File: src/rtl/hazard_scoreboard.sv
// Per-register hazard scoreboard beside the ID stage.
// Reserves destinations for a set latency, stalls dependents, undoes on flush.
module hazard_scoreboard #(
  parameter int AW    = 5,
  parameter int LAT_W = 3,
  parameter int N_SRC = 2,
  parameter int CNT_W = 16
) (
  input  logic                  clk,
  input  logic                  rst,
  input  logic                  issue_valid,
  input  logic                  issue_wb,
  input  logic [AW-1:0]         issue_rd,
  input  logic [LAT_W-1:0]      issue_lat,
  input  logic [N_SRC-1:0]      src_valid,
  input  logic [N_SRC*AW-1:0]   src_addr,
  input  logic                  flush,
  output logic                  stall,
  output logic [N_SRC-1:0]      stall_src,
  output logic [(2**AW)-1:0]    busy_vec,
  output logic [CNT_W-1:0]      stall_cycles
);

  localparam int NREG = 2**AW;

  logic [LAT_W-1:0] cnt_q [NREG];
  logic [LAT_W-1:0] cnt_d [NREG];

  logic             last_v_q, last_v_d;
  logic [AW-1:0]    last_rd_q, last_rd_d;
  logic [LAT_W-1:0] last_prev_q, last_prev_d;
  logic [CNT_W-1:0] stall_cycles_q, stall_cycles_d;

  logic             accept;
  logic             reserve;
  logic             stall_inc;
  logic [LAT_W-1:0] aged_rd;
  logic [LAT_W-1:0] undo_val;

  // Per-source hazard detection against the pre-update reservations
  always_comb begin
    stall_src = '0;
    for (int i = 0; i < N_SRC; i++) begin
      logic [AW-1:0] a;
      a = src_addr[i*AW +: AW];
      stall_src[i] = issue_valid & src_valid[i] &
                     (a != '0) & (cnt_q[a] != '0);
    end
  end

  assign stall     = |stall_src;
  assign accept    = issue_valid & ~stall & ~flush;
  assign reserve   = accept & issue_wb &
                     (issue_rd != '0) & (issue_lat != '0);
  assign stall_inc = issue_valid & stall & ~flush;

  // Squashed reservation rolls back to where the older count would be now
  assign undo_val  = (last_prev_q > LAT_W'(2)) ?
                     last_prev_q - LAT_W'(2) : '0;

  // Busy view of the reservation table
  always_comb begin
    busy_vec = '0;
    for (int r = 1; r < NREG; r++) begin
      busy_vec[r] = (cnt_q[r] != '0);
    end
  end

  // Next-state: age all counters, then apply flush undo or new reservation
  always_comb begin
    for (int r = 0; r < NREG; r++) begin
      cnt_d[r] = (cnt_q[r] != '0) ? cnt_q[r] - LAT_W'(1) : '0;
    end
    aged_rd     = cnt_d[issue_rd];
    last_v_d    = 1'b0;
    last_rd_d   = last_rd_q;
    last_prev_d = last_prev_q;
    if (flush) begin
      if (last_v_q) begin
        cnt_d[last_rd_q] = undo_val;
      end
    end else if (reserve) begin
      cnt_d[issue_rd] = (issue_lat > aged_rd) ? issue_lat : aged_rd;
      last_v_d        = 1'b1;
      last_rd_d       = issue_rd;
      last_prev_d     = cnt_q[issue_rd];
    end
    cnt_d[0] = '0;
  end

  // Saturating stall-cycle counter next value
  always_comb begin
    stall_cycles_d = stall_cycles_q;
    if (stall_inc && (stall_cycles_q != '1)) begin
      stall_cycles_d = stall_cycles_q + CNT_W'(1);
    end
  end

  // State registers with asynchronous clear
  always_ff @(posedge clk or posedge rst) begin
    if (rst) begin
      for (int r = 0; r < NREG; r++) begin
        cnt_q[r] <= '0;
      end
      last_v_q       <= 1'b0;
      last_rd_q      <= '0;
      last_prev_q    <= '0;
      stall_cycles_q <= '0;
    end else begin
      for (int r = 0; r < NREG; r++) begin
        cnt_q[r] <= cnt_d[r];
      end
      last_v_q       <= last_v_d;
      last_rd_q      <= last_rd_d;
      last_prev_q    <= last_prev_d;
      stall_cycles_q <= stall_cycles_d;
    end
  end

  assign stall_cycles = stall_cycles_q;

endmodule

File: config.mk
export PLATFORM = asap7
export DESIGN_NAME = hazard_scoreboard
export DESIGN_NICKNAME = d
export VERILOG_FILES = /design/src/rtl/hazard_scoreboard.sv
export SDC_FILE = /design/constraint.sdc
export NUM_CORES = 1
export LEC_CHECK = 0
export ABC_AREA = 1
export BUFFER_PORTS_ARGS = -buffer_cell BUFx4_ASAP7_75t_R
export CAP_MARGIN = 20
export CELL_PAD_IN_SITES_DETAIL_PLACEMENT = 1
export CELL_PAD_IN_SITES_GLOBAL_PLACEMENT = 1
export CORE_ASPECT_RATIO = 0.75
export CORE_UTILIZATION = 35
export CORNER = WC
export DETAILED_ROUTE_END_ITERATION = 8
export PLACE_DENSITY = 0.7
export SLEW_MARGIN = 20
export SYNTH_ARGS = -nofsm -noshare
export SYNTH_HDL_FRONTEND = slang
export SYNTH_SLANG_ARGS = --single-unit
File: constraint.sdc
# times in ps, capacitances in fF
create_clock -name clk -period 810 [get_ports clk]
set_input_delay 40.5 -clock clk [delete_from_list [all_inputs] [get_ports clk]]
set_output_delay 40.5 -clock clk [all_outputs]
set_load 0.5 [all_outputs]
# After elaboration in Yosys (flattened, before gate mapping)
# Cells that the tools add are included.
# classes
order_cmp,8
n_mux,56
bitwise_logic,19
n_eq_ne,1
reduce_logical,42
addsub,33
# ops
operator,n
$mux W93,3
$bwmux W96,2
$mux W3,43
$reduce_bool A3 Y1,34
$sub A3 B1 Y3 const B,31
$bmux W3 S5,4
$demux W3 S5,2
$ge A6 B6 Y1 const B,4
$not A5 Y6,4
$add A16 B1 Y16 const B,1
$ne A16 B16 Y1 const B,1
$reduce_bool A5 Y1,3
$and A1 B1 Y1,13
$lt A6 B1 Y1 const B,2
$gt A3 B2 Y1 const B,1
$gt A3 B3 Y1,1
$logic_and A1 B1 Y1,3
$sub A3 B2 Y3 const B,1
$mux W1,2
$not A1 Y1,2
$reduce_and A2 Y1,1
$reduce_or A2 Y1,1
# totals
register_bits,118
elab_cells,194
in_bits,25
out_inout_bits,51

# Longest topological paths before layout
# Gate-level depths: netlist of run 1.
# logic_depth
word_depth,15
depth_mapped,19
ltp_nobuf,16

# Least setup slack after synthesis of run 1
# Ideal clock, no wire load.
# synth_path
kind,register to register
from,reg cnt_q[91] (netlist bit)
to,reg stall_cycles_q[8] (netlist: stall_cycles[8])
setup_time_ps,34.3
path_buffers,2
required_time_ps,775.7
setup_slack_ps,195.1
arrival_time_ps,580.5
stages_incl_launch_ff,15
synth_period_minus_slack_ps,614.9
cell_sequence,DFFASRHQNx1 NAND2x1 OR2x2 BUFx3 AO21x1 AOI21x1 OAI21x1 AOI21x1 INVx1 NAND2x1 AO21x1 NOR2x1 BUFx4f AND2x2 XOR2x2
# synth_via
elab_chain_cells,9
word_cells_on_any_way,14
classes_between,6 x mux; 4 x bitwise; 4 x reduce/logical
# synth_rtl
item,line_no,source
"start, declared",26,logic [LAT_W-1:0] cnt_q [NREG];
"start signal, assigned by index",111,cnt_q[r] <= cnt_d[r];
$bmux W3 S5,47,(a != '0) & (cnt_q[a] != '0);
$mux W3 (implied by the code) (2 in series),47,
$reduce_bool A3 Y1,47,
$and A1 B1 Y1,47,
$reduce_or A2 Y1 (*),51,assign stall = |stall_src;
$and A1 B1 Y1 (*) (2 in series),55,assign stall_inc = issue_valid & stall & ~flush;
$logic_and A1 B1 Y1 (*),94,if (stall_inc && (stall_cycles_q != '1)) begin
"end signal, assigned",116,stall_cycles_q <= stall_cycles_d;
"end, declared",32,"logic [CNT_W-1:0] stall_cycles_q, stall_cycles_d;"
# Every way passes the cells marked *; elsewhere a longest branch is shown, timed or not. The select of a mux whose other input is x is not followed.
# A chain may end at the register's enable or synchronous reset.

==> results of run 1 <==
## worst paths after layout
path                                         startpoint                            to  slack, ps
max in group asynchronous                           rst           cnt_q[91]$_DFF_PP0_        591
setup reg to reg                    cnt_q[51]$_DFF_PP0_           cnt_q[45]$_DFF_PP0_         73
hold / removal                              issue_rd[1]      last_rd_q[1]$_DFFE_PP0P_          9
hold reg to reg            stall_cycles[15]$_DFFE_PP0P_  stall_cycles[15]$_DFFE_PP0P_         81
setup / recovery                    cnt_q[51]$_DFF_PP0_           cnt_q[45]$_DFF_PP0_         73
min in group asynchronous                           rst           cnt_q[56]$_DFF_PP0_         27
## where the power goes
| group | internal [uW] | switching (uW) | leakage (uW) |
|---|---|---|---|
| Clock | 130 | 70.3 | 0.142 |
| Combinational | 54.7 | 81.1 | 2.71 |
| Sequential | 96.6 | 10.5 | 0.225 |
| Total | 281 | 162 | 3.08 |
## Yosys cell counts (all sizes together) (15+ instances only)
master	number
AND2	160
AND3	31
AO21	275
AO22	32
AO221	21
AOI21	77
BUF	128
DFFASRHQN	118
INV	279
NAND2	280
NAND3	71
NOR2	213
NOR3	20
OAI21	248
OR3	15
## cells by family after synthesis
kind of cell    count (synthesis)  synth area share (%)
compound gates                686                  33.0
xor+xnor                       14                  1.01
buf+inv                       407                  10.6
flops                         118                  20.1
other cells                     2                0.0394
simple gates                  799                  35.2
## metal layers
| layer | wire (um) | GRT usage, % | up-vias | part of all wire [%] |
|---|---|---|---|---|
| M1 | - | - | 6776 | - |
| M3 | 3180 | 21.2 | 1510 | 42 |
| M5 | 129 | 2.11 | 2 | 1.7 |
| M4 | 1190 | 5.84 | 134 | 16 |
| M6 | 3 | 0 | 0 | 0.040 |
| M2 | 2990 | 30.5 | 10900 | 40 |
| M7 | 0 | 0 | - | 0 |
## state kept, by name (all words and copies together) (netlist names)
signal	flops
last_rd_q	5
last_v_q	1
stall_cycles	16
cnt_q	93
last_prev_q	3
## worst register-to-register path, stage by stage, from the launching register on
cell and delay [ps]:
DFFASRHQNx1 124, NAND2x1 52, NOR2x1 46, INVx2 29, OA21x2 39, AOI21x1 17
NAND2x1 41, AOI21x1 38, NOR3x2 35, NOR3x2 31, BUFx6f 53, NAND3x1 134
NOR2x1 40, OAI21x1 23
## repair_timing
action | CTS | global route
setup endpoints to repair | 0 | 0
hold buffers | 1 | 2
endpoints found under the hold margin | 53 | 13
## per-stage QoR
stage / setup slack [ps] / hold slack [ps]
global placement: 105 / 80.8
finish: 72.6 / 8.98
CTS: 97.8 / 1.50
floorplan: 195 / 77.6
global route: 62.7 / 3.06
detailed placement: 100 / 81.5
## area by class of cell
cell class	instances	area, sq um
Inverter	279	12.6
Sequential cell	118	44.7
Clock inverter	7	0.539
Timing Repair Buffer	134	14.1
Tap cell	201	5.86
Multi-Input combinational cell	1499	154
Fill cell	4015	384
Clock buffer	24	6.25
Tie cell	119	5.21
==> flow_summary.toml, run 1 <==
[run_status]
status = "finished clean"

[place]
portBuffers = 74
place_area_sq_um = 235
dp.cells = 2345
gp_congestion = 0.652
dp_hpwl_um = 5820

[setup_path]
path_max_fanout = 36
reg2reg_depth = 13
slowest_stage = "DFFASRHQNx1"
path_delay_family = "simple AND/OR/NAND/NOR gates"
path_depth = 13
critical_path_class = "reg -> reg"
crit_path_start_kind = "flop"
max_stage_delay_ps = 124
cp_cell_sequence = "NAND2x1, NOR2x1, INVx2, OA21x2, AOI21x1, NAND2x1, AOI21x1, NOR3x2, NOR3x2, BUFx6f, NAND3x1, NOR2x1, OAI21x1"
cp-end-kind = "flop"
critPathRequiredTime_ps = 894
worst-path-buf-inv = 2
arrival_ps = 822

[clock_network]
root_buffer = "BUFx8"
clk-insertion-delay-late_ps = 121
cts_num_sinks = 118
numCtsBuffers = 17
cts_setup_buffers = 0
cts_tree = "done"
clk_pin_slew_ps = 18
clock_path_buffers = 2
cts_htree_levels = 4
ctsResizeCount = 0

[cells_and_area]
areaGrowthSynthToFinish_pct = 9.37
utilization_pct = 38.7
final_common_cell = "AO21x1"
mostFrequentLayoutCells = "AO21x1, NAND2x1, INVx1"
n_antenna_cell = 0
fin_area_sq_um = 243
drive_gt1_share_pct = 17.9
nets = 2193
final_cells = 2381

[flow_run]
drv_cap = 0

[global_route]
grt_pass1_vias = 17000
grt_pass1_wl_um = 10700
grtUsageTotal_pct = 12.1
grt_max_degree = 66
grt_overflow = 0

[pwr]
p_leak_uw = 3.08
finalPower_uw = 446
pwr_density_cell_mw_per_mm2 = 1840
irDropWorstVdd_mv = 1.72

[timing]
rsz0062_at_grt = "no"
slew_headroom_pct = 23.5
hold_violations = 0
fin_skew_ps = 9.61
slew_violations = 0
fmax_ghz = 1.36
setup_tns_ps = 0
finalSetupViolCount = 0
min_period_ps = 737
tightestPinTransition_ps = 245
period_share_pct = 91.0

[floorplan]
rows = 80
io_pins = 76
die_h_um = 23.8
start_util_pct = 35.4
core_sq_um = 628
dieWidth_um = 31.1
dieArea_sq_um = 741

[detailed_routing]
route.vias.total = 19300
wl_per_cell_um = 3.15
drc_errors = 0
viasPerCell = 8.10
drt_wl_total_um = 7500
drt_iter0_drc = 374
ant_nets = 0
dr.pass1.iters = 4

[min_path]
hp-class = "in -> reg"
holdPathStages = 4

[synth]
syn_avg_cell_area_sq_um = 0.110
ys_ff_latch = 118
synthDistinctLibCells = 40
synthCells = 2026
yosysTopAreaCellShare_pct = 20.1
yosysTopAreaCell = "DFFASRHQNx1"
yosys-top-cells-area = "DFFASRHQNx1, OAI21x1, AO21x1"
synth-async-reset-ratio_pct = 100
ys.flop_type = "DFFASRHQNx1"
yosysWarnings = 1
seq_area_frac_synth_pct = 20.1
synth_area_sq_um = 222
(Power assumes the default switching activity.)
==> run 2, diff against run 1 <==
Settings changed: ABC_AREA 1 to unset, BUFFER_PORTS_ARGS -buffer_cell BUFx4_ASAP7_75t_R to -buffer_cell BUFx3_ASAP7_75t_R.
==> flow_summary.toml, run 2 <==
[pwr]
irDropWorstVdd_mv = 1.70
finalPower_uw = 617
p_leak_uw = 2.30
pwr_density_cell_mw_per_mm2 = 3020

[place]
dp_hpwl_um = 5000
gp_congestion = 0.646
place_area_sq_um = 197
portBuffers = 74

[detailed_routing]
drt_iter0_drc = 458
ant_nets = 0
wl_m2_um = 2590
drt_wl_total_um = 6960
viasPerCell = 9.06
drc_errors = 0
wl_m3_um = 3170
dr.pass1.iters = 4
m4_length_um = 1040
wl_per_cell_um = 3.58
route.vias.total = 17600

[timing]
fin_skew_ps = 12.6
finalSetupViolCount = 0
rsz0062_at_grt = "no"
tightestPinTransition_ps = 247
min_period_ps = 758
slew_violations = 0
fmax_ghz = 1.32
hold_violations = 0
period_share_pct = 93.6
slew_headroom_pct = 22.9
setup_tns_ps = 0

[setup_path]
slowest_stage = "DFFASRHQNx1"
critPathRequiredTime_ps = 770
path_max_fanout = 29
critical_path_class = "reg -> out"
r2r-end = "cnt_q[73]$_DFF_PP0_"
worst-path-buf-inv = 2
crit_path_start_kind = "flop"
r2r_slack_ps = 73
crit_start = "cnt_q[20]$_DFF_PP0_"
max_stage_delay_ps = 146
rr_startpoint = "cnt_q[20]$_DFF_PP0_"
cp-end-kind = "primary output"
critPathCapture = "stall"
arrival_ps = 717
cp_cell_sequence = "NAND3x1, OR3x1, OA211x2, OA21x2, OAI21x1, AND4x2, INVx2, BUFx3"
path_depth = 8
path_delay_family = "simple AND/OR/NAND/NOR gates"
reg2reg_depth = 12

[cells_and_area]
n_antenna_cell = 0
fin_area_sq_um = 205
nFillCells = 3404
areaGrowthSynthToFinish_pct = 8.58
drive_gt1_share_pct = 27.0
largest_reg_flops = 93
utilization_pct = 38.3
mostFrequentLayoutCells = "AO21x1, NOR2x1, INVx1, NAND2x1"
max_flop_register = "cnt_q"
final_common_cell = "AO21x1"
nets = 1771

[synth]
ys.flop_type = "DFFASRHQNx1"
seq_area_frac_synth_pct = 23.7
synth.most_common_cell = "AO21x1"
yosysTopAreaCell = "DFFASRHQNx1"
synth-async-reset-ratio_pct = 100
synth_area_sq_um = 189
ys_ff_latch = 118
yosysWarnings = 1
synthXorXnorAreaFrac_pct = 1.19
yosys-top-cells-area = "DFFASRHQNx1, AO21x1, NOR2x1"
syn_avg_cell_area_sq_um = 0.115
synthDistinctLibCells = 46
synth_adder_area_share_pct = 0
yosysTopAreaCellShare_pct = 23.7
synth-compound-area-share_pct = 30.1
synth_comb_area_leader = "simple AND/OR/NAND/NOR gates"
synthSimpleGateAreaFrac_pct = 34.7
synthCells = 1633
netlist_top_cells_count = "AO21x1, INVx1, NOR2x1"

[global_route]
grtUsageTotal_pct = 12.9
grt_pass1_wl_um = 9760
grt_max_degree = 70
grt_pass1_vias = 15100
grt_overflow = 0

[clock_network]
numCtsBuffers = 17
cts_num_sinks = 118
cts_htree_levels = 4
clk-insertion-delay-late_ps = 123
ctsResizeCount = 0
clk_pin_slew_ps = 19
clock_path_buffers = 2
root_buffer = "BUFx8"
cts_tree = "done"

[floorplan]
die_h_um = 22.1
core_sq_um = 534
io_pins = 76
dieArea_sq_um = 637
rows = 74
start_util_pct = 35.3
dieWidth_um = 28.8

[min_path]
hp-class = "in -> reg"
holdPathStages = 3

[run_status]
status = "finished clean"

[flow_run]
drv_cap = 0
## run 2: layout make-up
cell class	count	area, sq um	share of cell area, %
Clock inverter	10	1.20	0.584
Sequential cell	118	44.7	21.8
Timing Repair Buffer	132	11.4	5.59
Multi-Input combinational cell	1225	124	60.8
Clock buffer	22	6.33	3.09
Tap cell	186	5.42	2.65
Inverter	133	6.01	2.93
Tie cell	119	5.21	2.54
## run 2: worst min path at each step
| stage | from | endpoint | slack (ps) |
|---|---|---|---|
| 2_1_floorplan | stall_cycles[15]$_DFFE_PP0P_ | stall_cycles[15]$_DFFE_PP0P_ | 86 |
| 3_3_place_gp | rst | cnt_q[21]$_DFF_PP0_ | 71 |
| 3_5_place_dp | rst | cnt_q[21]$_DFF_PP0_ | 70 |
| 4_1_cts | issue_rd[4] | last_rd_q[4]$_DFFE_PP0P_ | 2 |
| 5_1_grt | issue_rd[3] | last_rd_q[3]$_DFFE_PP0P_ | 0.9 |
| 6_report | issue_rd[3] | last_rd_q[3]$_DFFE_PP0P_ | 6 |
## run 2: logic make-up after synthesis
family / Yosys count
AO/OA/AOI/OAI: 504
buffers and inverters: 288
other: 2
AND/OR/NAND/NOR: 707
XOR/XNOR: 14
flip-flops: 118
## run 2: per-stage QoR
| step | hold slack, ps | instances | setup slack, ps |
|---|---|---|---|
| 2_1_floorplan | 86.3 | 1750 | 175 |
| 3_3_place_gp | 71.1 | 1906 | 96.3 |
| 3_5_place_dp | 70.0 | 1908 | 91.9 |
| 4_1_cts | 1.87 | 1944 | 53.8 |
| 5_1_grt | 0.934 | 1945 | 30.8 |
| 6_report | 5.83 | 1945 | 52.1 |
## run 2: tightest hold or removal path: stages
cell and delay (ps):
BUFx3 33, OR3x1 46, OA21x2 25
## run 2: power by group
part	switching, uW	internal (uW)
Combinational	140	106
Clock	77.0	137
Sequential	33.2	122
## run 2: timing repair
| item | 4_1_cts | 5_1_grt |
|---|---|---|
| endpoints found under the hold margin | 23 | 1 |
| setup buffers | 0 | 0 |
| hold buffers | 4 | 1 |
## run 2: layer usage
layer / global-route usage (%) / part of all wire, %
M6: 0.0875 / 0.17
M5: 2.44 / 2.1
M3: 24.5 / 46
M2: 30.9 / 37
M4: 5.38 / 15
M7: 0 / 0.029
==> run 3, diff against run 2 <==
Settings changed: CORE_ASPECT_RATIO 0.75 to 1.5.
==> flow_summary.toml, run 3 (synthesized netlist as in run 2, its figures left out) <==
[detailed_routing]
drt_wl_total_um = 6730
drt_iter0_drc = 490
drc_errors = 0
route.vias.total = 16900
dr.pass1.iters = 4
viasPerCell = 8.52
wl_per_cell_um = 3.40
ant_nets = 0

[pwr]
pwr_density_cell_mw_per_mm2 = 2950
p_leak_uw = 2.33
p_comb_share_pct = 41.4
intPower_uw = 362
clkPwrFrac_pct = 33.7
sequentialPowerShare_pct = 24.9
irDropWorstVdd_mv = 1.95
swShare_pct = 40.3
p_sw_uw = 246

[cells_and_area]
mostFrequentLayoutCells = "AO21x1, NOR2x1, INVx1, NAND2x1"
areaGrowthSynthToFinish_pct = 9.69
drive_gt1_share_pct = 27.6
max_flop_register = "cnt_q"
n_antenna_cell = 0
utilization_pct = 39.0
nets = 1785
final_common_cell = "AO21x1"
largest_reg_flops = 93

[min_path]
hp-class = "in -> reg"
hp-start = "issue_rd[4]"
holdPathStages = 3

[floorplan]
dieWidth_um = 21.0
dieArea_sq_um = 637
rows = 104
die_h_um = 30.4
core_sq_um = 531
start_util_pct = 35.5
io_pins = 76

[global_route]
grt_overflow = 0
gr-usage-m3_pct = 28.9
grt_pass1_wl_um = 9510
grt_use_m4_pct = 2.61
grt_util_m2_pct = 25.3
grtUsageTotal_pct = 12.5
grt_pass1_vias = 15100
grt_max_degree = 99
top_usage_layer = "M3"

[timing]
hold_violations = 0
setup_tns_ps = 0
slew_headroom_pct = 22.6
tightestPinTransition_ps = 248
slew_violations = 0
period_share_pct = 96.6
rsz0062_at_grt = "no"
finalSetupViolCount = 0
fin_skew_ps = 10.3
hold_ws_ps = 7.58
fmax_ghz = 1.28
min_period_ps = 782

[clock_network]
cts_htree_levels = 4
cts_num_sinks = 118
cts_tree = "done"
cts_setup_buffers = 0
clk-insertion-delay-late_ps = 118
root_buffer = "BUFx8"
ctsResizeCount = 0
clk_pin_slew_ps = 19
clock_path_buffers = 2
numCtsBuffers = 17

[setup_path]
critPathRequiredTime_ps = 770
r2r_slack_ps = 38
cp-end-kind = "primary output"
critical_path_class = "reg -> out"
path_max_fanout = 29
arrival_ps = 742
crit_start = "cnt_q[68]$_DFF_PP0_"
cp_cell_sequence = "NAND3x2, OR3x1, OA211x2, OR3x1, NAND3x1, AND4x2, INVx2, BUFx3"
crit_path_start_kind = "flop"
rr_startpoint = "cnt_q[68]$_DFF_PP0_"
reg2reg_depth = 10
slowest_stage = "DFFASRHQNx1"
cpMostUsedCell = "OR3x1"
max_stage_delay_ps = 133

[run_status]
status = "finished clean"

[place]
portBuffers = 74
dp_hpwl_um = 5010
gp_congestion = 0.644

[flow_run]
drv_cap = 0
## run 3: cell types whose count changed in the layout (fill, tap and decap cells not counted), moves of 2 or more
cell,change
INVx6,-2
BUFx10,-2
BUFx2,+15
BUFx16f,+2
BUFx3,-3
INVx4,+2
BUFx6f,+2
## run 3: area by class of cell
type / instances / area [sq um]
inverter: 133 / 6.01
tie: 119 / 5.21
sequential: 118 / 44.7
clock inverter: 9 / 0.787
clock buffer: 23 / 6.24
tap: 208 / 6.07
fill: 3423 / 324
multi-input combinational: 1225 / 124
timing repair buffer: 146 / 13.4
## run 3: critical path: cells and delay by family (launching register included)
kind,cells,cell delay (ps)
AND/OR/NAND/NOR,5,264
buffers and inverters,2,164
flip-flops,1,133
AO/OA/AOI/OAI,1,56
## run 3: power by group through the flow
stage	sequential [uW]	clock, uW	combinational [uW]
4_1_cts	152	207	249
3_3_place_gp	153	0	246
3_5_place_dp	153	0	248
6_report	152	206	253
5_1_grt	154	212	261
2_1_floorplan	142	0	202
## run 3: path summary, 6_finish.rpt
path | endpoint
worst min-delay path | last_rd_q[4]$_DFFE_PP0P_
worst min register to register | stall_cycles[15]$_DFFE_PP0P_
worst max-delay path | stall
max in group asynchronous | cnt_q[65]$_DFF_PP0_
min in group asynchronous | cnt_q[11]$_DFF_PP0_
worst max register to register | cnt_q[70]$_DFF_PP0_
## run 3: per-layer routing
| layer | vias to the layer above | routed length [um] | share of wire, % |
|---|---|---|---|
| M7 | - | 9 | 0.13 |
| M6 | 8 | 4 | 0.059 |
| M5 | 13 | 173 | 2.6 |
| M4 | 114 | 654 | 9.7 |
| M3 | 1193 | 3690 | 55 |
| M2 | 9639 | 2200 | 33 |
| M1 | 5916 | - | - |
## run 3: what timing repair did
action / in CTS / in global routing
setup endpoints to repair: 0 / 0
hold buffers: 2 / 0
hold endpoints to repair: 45 / 0
## run 3: per-stage QoR
stage	instance area, sq um	cells	worst slack (ps)	power (uW)
2_1_floorplan	194	1750	175	345
3_3_place_gp	199	1944	57.6	399
3_5_place_dp	199	1944	55.1	401
4_1_cts	206	1978	28.0	607
5_1_grt	207	1981	7.09	627
6_report	207	1981	27.8	611
